**config.mk**
```make
export PLATFORM = asap7
export DESIGN_NAME = pipelined_adder
export DESIGN_NICKNAME = d
export VERILOG_FILES = /design/src/rtl/pipelined_adder_pkg.sv /design/src/rtl/adder_segment.sv /design/src/rtl/fa.sv /design/src/rtl/pipelined_adder.sv
export SDC_FILE = /design/constraint.sdc
export NUM_CORES = 1
export LEC_CHECK = 0
export CORE_MARGIN = 3
export CORE_UTILIZATION = 45
export CORNER = TC
export CTS_BUF_LIST = BUFx2_ASAP7_75t_R
export DETAILED_ROUTE_END_ITERATION = 16
export DONT_BUFFER_PORTS = 1
export PLACE_DENSITY_LB_ADDON = 0.05
export SETUP_SLACK_MARGIN = 15.0
export SLEW_MARGIN = 20
export SYNTH_ARGS = -nofsm -noshare
export SYNTH_HDL_FRONTEND = slang
export SYNTH_SLANG_ARGS = --single-unit
```
**constraint.sdc**
```tcl
# times in ps, capacitances in fF
create_clock -name clk -period 500 [get_ports clk]
set_clock_uncertainty 15 [all_clocks]
set_input_delay 25 -clock clk [delete_from_list [all_inputs] [get_ports clk]]
set_output_delay 25 -clock clk [all_outputs]
set_load 2 [all_outputs]
```
**src/rtl/pipelined_adder_pkg.sv**
```systemverilog
// Shared parameter helpers for the pipelined add/subtract unit.
package pipelined_adder_pkg;

    // Width of one carry segment (one pipeline stage) of the adder.
    function automatic int unsigned seg_width(input int unsigned width, input int unsigned stages);
        return (stages == 0) ? width : (width / stages);
    endfunction

    // Legal geometry: at least one stage, no more stages than bits, equal segments.
    function automatic bit params_ok(input int unsigned width, input int unsigned stages);
        return (stages >= 1) && (stages <= width) && ((width % stages) == 0);
    endfunction

endpackage

```
**src/rtl/adder_segment.sv**
```systemverilog
// Combinational ripple-carry segment of SEG_W full-adder cells.
module adder_segment #(
    parameter int unsigned SEG_W = 8
) (
    input  logic [SEG_W-1:0] a,
    input  logic [SEG_W-1:0] b,
    input  logic             ci,
    output logic [SEG_W-1:0] s,
    output logic             co,
    output logic             c_msb_in
);

    logic [SEG_W:0] w_c;

    assign w_c[0] = ci;

    // Carry ripples from bit 0 upwards through the fa chain.
    for (genvar i = 0; i < SEG_W; i++) begin : g_bit
        fa u_fa (
            .i_a (a[i]),
            .i_b (b[i]),
            .i_c (w_c[i]),
            .o_s (s[i]),
            .o_c (w_c[i+1])
        );
    end

    assign co       = w_c[SEG_W];
    assign c_msb_in = w_c[SEG_W-1];

endmodule

```
**src/rtl/fa.sv**
```systemverilog
// Single-bit full adder cell.
module fa (
    input  logic i_a,
    input  logic i_b,
    input  logic i_c,
    output logic o_s,
    output logic o_c
);

    assign o_s = i_a ^ i_b ^ i_c;
    assign o_c = (i_a & i_b) | (i_c & (i_a ^ i_b));

endmodule

```
**src/rtl/pipelined_adder.sv**
```systemverilog
// Pipelined add/subtract unit: STAGES ripple segments, one register stage each,
// with valid/ready flow control, carry-in/out and signed-overflow flag.
module pipelined_adder
    import pipelined_adder_pkg::*;
#(
    parameter int unsigned WIDTH  = 32,
    parameter int unsigned STAGES = 4
) (
    input  logic             clk,
    input  logic             rst,
    input  logic             in_valid,
    output logic             in_ready,
    input  logic [WIDTH-1:0] a,
    input  logic [WIDTH-1:0] b,
    input  logic             cin,
    input  logic             sub,
    output logic             out_valid,
    input  logic             out_ready,
    output logic [WIDTH-1:0] sum,
    output logic             cout,
    output logic             ovf
);

    localparam int unsigned SEG_W = seg_width(WIDTH, STAGES);
    localparam int unsigned LAST  = STAGES - 1;

    if (!params_ok(WIDTH, STAGES)) begin : g_param_check
        $error("pipelined_adder: need STAGES >= 1 and WIDTH a multiple of STAGES");
    end

    // Stage registers: stage k holds the low (k+1)*SEG_W result bits, its carry-out
    // and the operands whose upper segments are still to be added.
    logic [STAGES-1:0] r_vld;
    logic [STAGES-1:0] r_c;
    logic [WIDTH-1:0]  r_sum [STAGES];
    logic [WIDTH-1:0]  r_a   [STAGES];
    logic [WIDTH-1:0]  r_b   [STAGES];
    logic              r_ovf;

    // Per-stage inputs (from the ports for stage 0, else from the previous register).
    logic [STAGES-1:0] w_in_vld;
    logic [STAGES-1:0] w_in_c;
    logic [WIDTH-1:0]  w_in_a    [STAGES];
    logic [WIDTH-1:0]  w_in_b    [STAGES];
    logic [WIDTH-1:0]  w_in_sum  [STAGES];
    logic [WIDTH-1:0]  w_nxt_sum [STAGES];
    logic [SEG_W-1:0]  w_seg_s   [STAGES];
    logic [STAGES-1:0] w_seg_co;
    logic              w_seg_cmsb [STAGES];
    logic [STAGES-1:0] w_adv;

    for (genvar k = 0; k < STAGES; k++) begin : g_stage
        if (k == 0) begin : g_first
            // Subtract is a + ~b + 1; this is the only place sub takes effect.
            assign w_in_vld[k] = in_valid;
            assign w_in_a[k]   = a;
            assign w_in_b[k]   = sub ? ~b : b;
            assign w_in_c[k]   = sub | cin;
            assign w_in_sum[k] = '0;
        end else begin : g_next
            assign w_in_vld[k] = r_vld[k-1];
            assign w_in_a[k]   = r_a[k-1];
            assign w_in_b[k]   = r_b[k-1];
            assign w_in_c[k]   = r_c[k-1];
            assign w_in_sum[k] = r_sum[k-1];
        end

        // A stage moves when any stage at or after it is empty, or the consumer takes a result;
        // written flat rather than as a chain so there is no combinational self-reference.
        assign w_adv[k] = out_ready | ~(&r_vld[LAST:k]);

        adder_segment #(
            .SEG_W (SEG_W)
        ) u_seg (
            .a        (w_in_a[k][k*SEG_W +: SEG_W]),
            .b        (w_in_b[k][k*SEG_W +: SEG_W]),
            .ci       (w_in_c[k]),
            .s        (w_seg_s[k]),
            .co       (w_seg_co[k]),
            .c_msb_in (w_seg_cmsb[k])
        );

        // Bits above the finished segments are always zero, so OR-in the new segment.
        assign w_nxt_sum[k] = w_in_sum[k] | (WIDTH'(w_seg_s[k]) << (k * SEG_W));
    end

    // Stage registers: advance on w_adv, load payload only when a real op arrives.
    always_ff @(posedge clk or posedge rst) begin
        if (rst) begin
            r_vld <= '0;
            r_c   <= '0;
            r_ovf <= 1'b0;
            for (int i = 0; i < STAGES; i++) begin
                r_sum[i] <= '0;
                r_a[i]   <= '0;
                r_b[i]   <= '0;
            end
        end else begin
            for (int i = 0; i < STAGES; i++) begin
                if (w_adv[i]) begin
                    r_vld[i] <= w_in_vld[i];
                    if (w_in_vld[i]) begin
                        r_sum[i] <= w_nxt_sum[i];
                        r_a[i]   <= w_in_a[i];
                        r_b[i]   <= w_in_b[i];
                        r_c[i]   <= w_seg_co[i];
                    end
                end
            end
            if (w_adv[LAST] && w_in_vld[LAST]) begin
                r_ovf <= w_seg_co[LAST] ^ w_seg_cmsb[LAST];
            end
        end
    end

    assign in_ready  = w_adv[0];
    assign out_valid = r_vld[LAST];
    assign sum       = r_sum[LAST];
    assign cout      = r_c[LAST];
    assign ovf       = r_ovf;

endmodule

```
**Word level (Yosys, flattened, before mapping)**

Cells that the tools add are included.

- Register bits: 305
- Input port bits: 70
- Logic and storage cells: 202

- Mux-type cells: 1
- Bitwise logic cells: 174
- Reductions and logical operators: 8

Operator list:

| cell | count |
|---|---|
| $xor 1x1->1 | 65 |
| $and 1x1->1 | 64 |
| $or 1x1->1 | 37 |
| $mux 32 | 1 |
| $not 32->32 | 1 |
| $or 32x24->32 | 1 |
| $or 32x32->32 | 1 |
| $or 8x16->16 | 1 |
| $reduce_and 2->1 | 5 |
| $not 1->1 | 4 |
| $reduce_and 4->1 | 1 |
| $reduce_and 3->1 | 1 |
| $logic_and 1x1->1 | 1 |

**Logic depth before layout (Yosys ltp)**

Gate-level depths: netlist of run 1.

- Depth after elaboration: 19
- Depth in mapped cells: 19

**By module**

A second synthesis of run 1 with hierarchy kept.

- Cell total of the unflattened synthesis: 914
- Area, all modules: 137.825 um2

By module, submodules not included:

| module | instances | cells each | area each (um2) | seq. area each (um2) |
|---|---|---|---|---|
| pipelined_adder | 1 | 818 | 126.627 | 70.130 |
| fa | 32 | 3 | 0.350 | 0.000 |

**Least setup slack after synthesis of run 1**

Ideal clock, no wire load.

- Path kind: in2reg
- From: input port sub
- To: register r_sum[103] (netlist name)
- Arrival time: 484.8 ps
- Required time: 466.1 ps
- Slack: -18.7 ps
- Stages on the path: 18
- Cells stage by stage: BUFx2 > BUFx2 > XOR2x2 > FAx1 > INVx1 > FAx1 > INVx1 > FAx1 > INVx1 > FAx1 > INVx1 > FAx1 > INVx1 > FAx1 > INVx1 > FAx1 > FAx1 > OA21x2

- Longest elaborated chain between the ends: 17
- Elaborated cells between the ends (all ways): 32
- Those cells by class: 1 x mux; 31 x bitwise

Ends and longest elaborated chain:

| what | line | RTL |
|---|---|---|
| start, declared | pipelined_adder.sv:16 | `input logic sub,` |
| $mux 32 | pipelined_adder.sv:57 | `assign w_in_b[k] = sub ? ~b : b;` |
| $xor 1x1->1 | fa.sv:11 | `assign o_c = (i_a & i_b) \| (i_c & (i_a ^ i_b));` |
| $and 1x1->1 | fa.sv:11 |  |
| $or 1x1->1 | fa.sv:11 |  |
| $and 1x1->1 | fa.sv:11 |  |
| $or 1x1->1 | fa.sv:11 |  |
| $and 1x1->1 | fa.sv:11 |  |
| $or 1x1->1 | fa.sv:11 |  |
| [2 not listed] | - |  |
| $and 1x1->1 | fa.sv:11 |  |
| $or 1x1->1 | fa.sv:11 |  |
| $and 1x1->1 | fa.sv:11 |  |
| $or 1x1->1 | fa.sv:11 |  |
| $and 1x1->1 | fa.sv:11 |  |
| $or 1x1->1 | fa.sv:11 |  |
| $xor 1x1->1 * | fa.sv:10 | `assign o_s = i_a ^ i_b ^ i_c;` |
| via g_stage[0].u_seg.g_bit[7].u_fa.o_s | fa.sv:6 | `output logic o_s,` |
| end signal, assigned by index | pipelined_adder.sv:103 | `r_sum[i] <= w_nxt_sum[i];` |
| end, declared | pipelined_adder.sv:35 | `logic [WIDTH-1:0] r_sum [STAGES];` |

Mark *: on every way through the listed nets, which the timed path passes. The rest lies on a longest branch.
A chain may end at the register's enable or synchronous reset.

**Worst setup path after layout of run 1**

- From: register r_a[56] (netlist name)
- To: register r_ovf, in the netlist ovf

- Longest elaborated chain between the ends: 18
- Elaborated cells between the ends (all ways): 19
- Those cells by class: 19 x bitwise

Ends and longest elaborated chain:

| what | line | RTL |
|---|---|---|
| start, declared | pipelined_adder.sv:36 | `logic [WIDTH-1:0] r_a [STAGES];` |
| start signal, assigned by index | pipelined_adder.sv:104 | `r_a[i] <= w_in_a[i];` |
| $xor 1x1->1 | fa.sv:11 |  |
| $and 1x1->1 | fa.sv:11 |  |
| $or 1x1->1 * | fa.sv:11 |  |
| $and 1x1->1 * | fa.sv:11 |  |
| $or 1x1->1 * | fa.sv:11 |  |
| $and 1x1->1 * | fa.sv:11 |  |
| $or 1x1->1 * | fa.sv:11 |  |
| $and 1x1->1 * | fa.sv:11 |  |
| [2 not listed] | - |  |
| $or 1x1->1 * | fa.sv:11 |  |
| $and 1x1->1 * | fa.sv:11 |  |
| $or 1x1->1 * | fa.sv:11 |  |
| $and 1x1->1 * | fa.sv:11 |  |
| $or 1x1->1 * | fa.sv:11 |  |
| $and 1x1->1 | fa.sv:11 |  |
| $or 1x1->1 | fa.sv:11 |  |
| $xor 1x1->1 * | pipelined_adder.sv:111 | `r_ovf <= w_seg_co[LAST] ^ w_seg_cmsb[LAST];` |
| end signal, assigned | pipelined_adder.sv:111 |  |
| end, declared | pipelined_adder.sv:38 | `logic r_ovf;` |

Mark *: on every way between the ends. The rest lies on a longest branch, timed or not.

==> results of run 1 <==
==> cells in the final DEF, fill, tap and decap left out, types with 2 or more instances in the layout <==
| cell | instances |
|---|---|
| INVx3 | 2 |
| OA21x2 | 117 |
| BUFx3 | 16 |
| INVx2 | 3 |
| BUFx6f | 3 |
| XOR2x2 | 16 |
| OR2x2 | 2 |
| TIEHIx1 | 185 |
| AND3x1 | 64 |
| NAND2x1 | 3 |
| XNOR2x2 | 17 |
| DFFASRHQNx1 | 185 |
| NOR2x1 | 3 |
| FAx1 | 32 |
| INVx5 | 4 |
| AO21x1 | 42 |
| AOI21x1 | 138 |
| INVx6 | 3 |
| BUFx2 | 331 |
| CKINVDCx5p33 | 4 |
| INVx1 | 131 |
==> kinds of logic (layout without fill, tap and decap cells) <==
kind of cell | after synthesis | after routing | synth area share [%]
compound gates | 298 | 298 | 23.70
buf+inv | 229 | 502 | 10.11
flops | 185 | 185 | 52.21
simple gates | 77 | 77 | 5.145
xor+xnor | 33 | 33 | 3.941
fa+ha+maj | 32 | 32 | 4.863
other cells | 1 | 185 | 0.03257
==> area by class of cell <==
class                      instances  area [sq um]
fill                            1571         125.5
sequential                       185         70.13
multi-input combinational        440         50.56
timing repair buffer             335         25.11
tie                              185         8.092
inverter                         135         6.007
tap                              126         3.674
clock inverter                    15         2.668
clock buffer                      17         1.239
==> where the power goes <==
group          switching, uW  total [uW]  internal [uW]
logic                    291         556            264
clock network            175         232           56.3
registers               97.9         709            611
total                    564        1500            932
==> how the worst min path moves through the flow <==
stage	startpoint	end	slack (ps)	cells past startpoint
6_report	b[28]	r_b[124]	9	7
5_1_grt	b[28]	r_b[124]	-0.3	7
4_1_cts	a[12]	r_a[108]	-58	3
3_5_place_dp	out_ready	r_vld[3]	8	1
3_3_place_gp	out_ready	r_vld[3]	8	1
2_1_floorplan	out_ready	r_vld[3]	7	1
==> worst max-delay path, delay by kind of cell (launching register included) <==
kind / cells / cell delay [ps]
fa+ha+maj: 8 / 197
buf+inv: 8 / 135
flops: 1 / 72
xor+xnor: 1 / 29
compound gates: 1 / 21
simple gates: 1 / 15
==> through the flow <==
| step | total power [uW] | setup slack [ps] |
|---|---|---|
| after floorplan | 1175 | 14.08 |
| final | 1496 | 0.8095 |
| after global placement | 1194 | 8.668 |
| after CTS | 1488 | -3.217 |
| after detailed placement | 1198 | -0.6030 |
| after global routing | 1561 | -29.32 |
==> routing by layer <==
metal / routed length (um) / share of wire, % / vias up / GRT usage [%]
M7: 0 / 0 / - / 0
M6: 0 / 0 / 0 / 0
M5: 82 / 2.9 / 0 / 1.603
M4: 282 / 9.9 / 57 / 2.988
M3: 1296 / 45 / 361 / 10.99
M2: 1192 / 42 / 5159 / 15.26
M1: - / - / 3356 / -
==> flip-flops by register name (all words and copies together), names as in the netlist <==
signal	cells
r_b	48
r_sum	48
ovf	1
sum	32
r_vld	4
r_c	4
r_a	48
==> timing repair <==
action,in CTS,in global routing
hold buffers,228,87
setup buffers,5,1
pin swaps,8,13
setup endpoints to repair,4,6
hold endpoints to repair,231,50
==> qor.yml, run 1 <==
status:
  status: "finished, final reports clean"
synthesis:
  syn-mean-instance-area_sq_um: 0.1571
  yosysTopAreaCellShare_pct: 52.21
  async_reset_ff_share_pct: 100.0
  synthFlopType: "DFFASRHQNx1"
  synth_most_common_cell: "DFFASRHQNx1"
  yosys.cell_types.count: 23
  ys_top_cells_by_area: "DFFASRHQNx1, AOI21x1, OA21x2"
  yosysTopAreaCell: "DFFASRHQNx1"
  seq_area_frac_synth_pct: 52.21
  ys_seq_elements: 185
  ys_warn_count: 1
  syn_inst: 855
  netlist_area_sq_um: 134.3
  synth_common_cells: "DFFASRHQNx1, AOI21x1, INVx1"
setup_path:
  r2r_end: "ovf"
  cp_common_cell: "FAx1"
  worstSetupEndpointType: "register"
  start_kind: "register"
  cp.arrival_ps: 559
  crit_fanout: 2
  critPathRequiredTime_ps: 560
  slowest_delay_ps: 72
  startpoint: "r_a[56]"
  reg2reg_slack_ps: 0.8
  crit_type: "reg2reg"
  r2r_cells: 19
  crit_end: "ovf"
  reg2reg_from: "r_a[56]"
  path_cells: "INVx2 > FAx1 > INVx1 > FAx1 > INVx1 > FAx1 > INVx1 > FAx1 > INVx1 > FAx1 > INVx1 > FAx1 > INVx1 > FAx1 > INVx1 > FAx1 > XOR2x2 > OR3x1 > OA21x2"
  cp_slowest_cell: "DFFASRHQNx1"
clocking:
  cts_tree: "done"
  cts_buffers: 17
  cts_root_buffer: "BUFx2"
  cts_max_level: 4
  clock_latency_ps: 94
  clk_path_buf_depth: 2
  clkTransAtPathRegs_ps: 53
  clkSinkCount: 185
hold_path:
  hold_class: "in2reg"
floorplan:
  initial_core_util_pct: 45.84
  core_area_sq_um: 293.0
  dieArea_sq_um: 541.8
  die_h_um: 23.28
  die_x_um: 23.28
  rows: 63
  pin_count: 106
detailed_routing:
  drt-total-wl_um: 2852
  wl_per_cell_um: 1.983
  dr.pass1.iters: 4
  via_count: 8933
  drc: 0
  routed_via_density: 6.212
  antenna_left: 0
  first_iter_violations: 210
layout:
  diodes: 0
  stdcell_area_sq_um: 167.5
  nets: 1401
  final_util_pct: 57.16
  final_cells: 1438
  drive_gt1_share_pct: 39.94
  syn2layout_area_growth_pct: 24.70
placement:
  place_inst: 1086
  dp_hpwl_um: 1868
  gp_congestion: 0.5307
  numPortBuffers: 0
  dpl_cell_area_sq_um: 140.0
grt:
  grt_max_degree: 95
  grt_usage_pct: 6.253
  overflow: 0
  grt_pass1_vias: 7901
  grt_pass1_wl_um: 4361
power:
  ir_worst_vdd_uv: 3232
  leakage_uw: 0.1080
  power.density_nw_per_um2: 8933
sta:
  min_period_over_period_pct: 99.84
  finalMaxSlewViolations: 0
  setup_viol: 0
  slew-limit-headroom_pct: 30.41
  rsz0062_at_grt: "true"
  fin_setup_tns_ps: 0
  finalHoldViolCount: 0
  timing.fmax_mhz: 2003
  period_needed_ps: 499.2
  hold_slack_ps: 9.469
  worstMarginPinSlew_ps: 222.7
job:
  maxCapViolCount: 0
(Power assumes the default switching activity.)
==> run 2, diff against run 1 <==
--- a/config.mk
+++ b/config.mk
@@ -6,7 +6,7 @@
 export NUM_CORES = 1
 export LEC_CHECK = 0
 export CORE_MARGIN = 3
-export CORE_UTILIZATION = 45
+export CORE_UTILIZATION = 59
 export CORNER = TC
 export CTS_BUF_LIST = BUFx2_ASAP7_75t_R
 export DETAILED_ROUTE_END_ITERATION = 16
==> qor.yml, run 2 (same netlist as run 1, synthesis figures left out) <==
status:
  status: "finished, violations left"
  violations: "negative setup slack"
power:
  leakage_uw: 0.1054  # -2.5%
  pwr-share-seq_pct: 48.6  # +1.2 points
  share_comb_of_total_power_pct: 37.7  # +0.6 points
  power.switching_uw: 542.3  # -3.9%
  ir_worst_vdd_uv: 3202  # -0.94%
  switching_share_pct: 37.08  # -0.64 points
  power.density_nw_per_um2: 8933  # about the same
  pwr-share-clk_pct: 13.7  # -1.8 points
  p_int_uw: 920.0  # -1.2%
floorplan:
  core_area_sq_um: 218.9  # -25%
  dieArea_sq_um: 444.7  # -18%
  die_x_um: 21.09  # -9.4%
  initial_core_util_pct: 61.36  # +16 points
  rows: 54  # -14%
  pin_count: 106  # unchanged
  die_h_um: 21.09  # -9.4%
layout:
  mostFrequentLayoutCell: "BUFx2"
  top_regs: "r_a: 48 flops, r_b: 48 flops, r_sum: 48 flops"
  final_cells: 1393  # -3.1%
  n_fill_cell: 1006  # -36%
  drive_gt1_share_pct: 38.83  # -1.1 points
  diodes: 0  # unchanged
  final_util_pct: 74.79  # +18 points
  stdcell_area_sq_um: 163.7  # -2.3%
  nets: 1376  # -1.8%
  syn2layout_area_growth_pct: 21.88
  final_cell_mix: "BUFx2, DFFASRHQNx1, TIEHIx1"
detailed_routing:
  via_count: 9222  # +3.2%
  routed_via_density: 6.620  # +6.6%
  wl_m3_um: 1377  # +6.3%
  wl_m4_um: 399  # +41%
  antenna_left: 0  # unchanged
  drc: 0  # unchanged
  dr.pass1.iters: 4  # unchanged
  first_iter_violations: 291  # +39%
  drt-m2-wl_um: 969  # -19%
  wl_per_cell_um: 2.040  # +2.9%
  drt-total-wl_um: 2842  # -0.35%
setup_path:
  worstSetupEndpointType: "register"
  crit_fanout: 2  # unchanged
  start_kind: "register"
  crit_type: "reg2reg"
  cp.arrival_ps: 556  # -4 ps
  critPathRequiredTime_ps: 550  # -10 ps
grt:
  grt_max_degree: 101  # +6.3%
  grt_pass1_vias: 8189  # +3.6%
  grt_usage_pct: 7.430  # +1.2 points
  grt_pass1_wl_um: 4304  # -1.3%
  overflow: 0  # unchanged
placement:
  gp_congestion: 0.5499  # +3.6%
  place_inst: 1070  # -1.5%
  numPortBuffers: 0  # unchanged
  dp_hpwl_um: 1846  # -1.2%
  dpl_cell_area_sq_um: 139.6  # -0.33%
  dp_slack_ps: -0.6710  # -0.06800 ps
sta:
  setup_viol: 1  # +1
  worst_slack_ps: -5.740  # -6.549 ps
  slew-limit-headroom_pct: 16.33  # -14 points
  period_needed_ps: 505.7  # +6.549 ps
  finalMaxSlewViolations: 0  # unchanged
  worstMarginPinSlew_ps: 267.7  # +45.06 ps
  timing.fmax_mhz: 1977  # -1.3%
  rsz0062_at_grt: "true"
  hold_slack_ps: 5.570  # -3.898 ps
  finalHoldViolCount: 0  # unchanged
  min_period_over_period_pct: 101.1  # +1.3 points
clocking:
  cts_max_level: 4  # unchanged
  clkTransAtPathRegs_ps: 48  # -6 ps
  clk_path_buf_depth: 2  # unchanged
  cts_buffers: 17  # unchanged
  cts_tree: "done"
  clkSinkCount: 185  # unchanged
  clock_latency_ps: 89  # -5 ps
  cts_root_buffer: "BUFx2"
job:
  maxCapViolCount: 0  # unchanged
hold_path:
  hold_class: "in2reg"
run 2: cell types whose count changed in the layout (fill, tap and decap cells not counted), sizes merged:
| cell | change |
|---|---|
| CKINVDC | -4 |
| BUF | -23 |
run 2: area by class of cell:
| class | count | area (sq um) | area share (%) |
|---|---|---|---|
| repair buffers | 310 | 23.18 | 14.16 |
| well taps | 108 | 3.149 | 1.924 |
| flip-flops and latches | 185 | 70.13 | 42.84 |
| clock inverters | 11 | 1.166 | 0.7125 |
| inverters | 135 | 6.036 | 3.687 |
| tie cells | 185 | 8.092 | 4.943 |
| multi-input cells | 440 | 50.56 | 30.89 |
| clock buffers | 19 | 1.385 | 0.8461 |
run 2: final timing paths:
path / depth (start not counted) / slack, ps / to / start
setup / recovery: 18 / -6 / r_sum[79] / r_a[104]
hold / removal: 6 / 6 / r_sum[98] / a[2]
setup reg to reg: 18 / -6 / r_sum[79] / r_a[104]
hold reg to reg: 1 / 32 / sum[12] / r_sum[44]
max in group asynchronous: 7 / 351 / r_sum[96] / rst
min in group asynchronous: 7 / 6 / sum[20] / rst
run 2: repair_timing:
action	4_1_cts	5_1_grt
setup buffers	4	1
pin swaps	12	11
hold endpoints to repair	242	38
setup endpoints to repair	4	5
hold buffers	224	65
run 2: routing by layer:
| layer | up-vias | global-route usage [%] |
|---|---|---|
| M5 | 2 | 2.264 |
| M4 | 78 | 3.782 |
| M7 | - | 0 |
| M2 | 5155 | 17.00 |
| M1 | 3304 | - |
| M6 | 0 | 0 |
| M3 | 683 | 13.60 |
run 2: critical path, stage by stage, from the launching register on:
cell	delay, ps
DFFASRHQNx1	72
INVx2	15
FAx1	24
INVx1	21
FAx1	27
INVx1	18
FAx1	23
INVx1	19
FAx1	26
INVx1	18
FAx1	23
INVx1	18
FAx1	25
INVx1	18
FAx1	25
INVx1	19
FAx1	40
AND3x1	23
AOI21x1	13
run 2: power groups by stage:
stage | clock (uW) | sequential, uW | combinational (uW)
floorplan | 0 | 710 | 465
global placement | 0 | 724 | 459
detailed placement | 0 | 729 | 466
CTS | 201 | 711 | 535
global route | 215 | 720 | 584
finish | 200 | 711 | 551
run 2: stage by stage:
stage	setup TNS, ps	power, uW
global placement	0	1183
detailed placement	-0.6710	1194
floorplan	0	1175
CTS	-8.030	1447
finish	-5.740	1462
global route	-54.62	1519
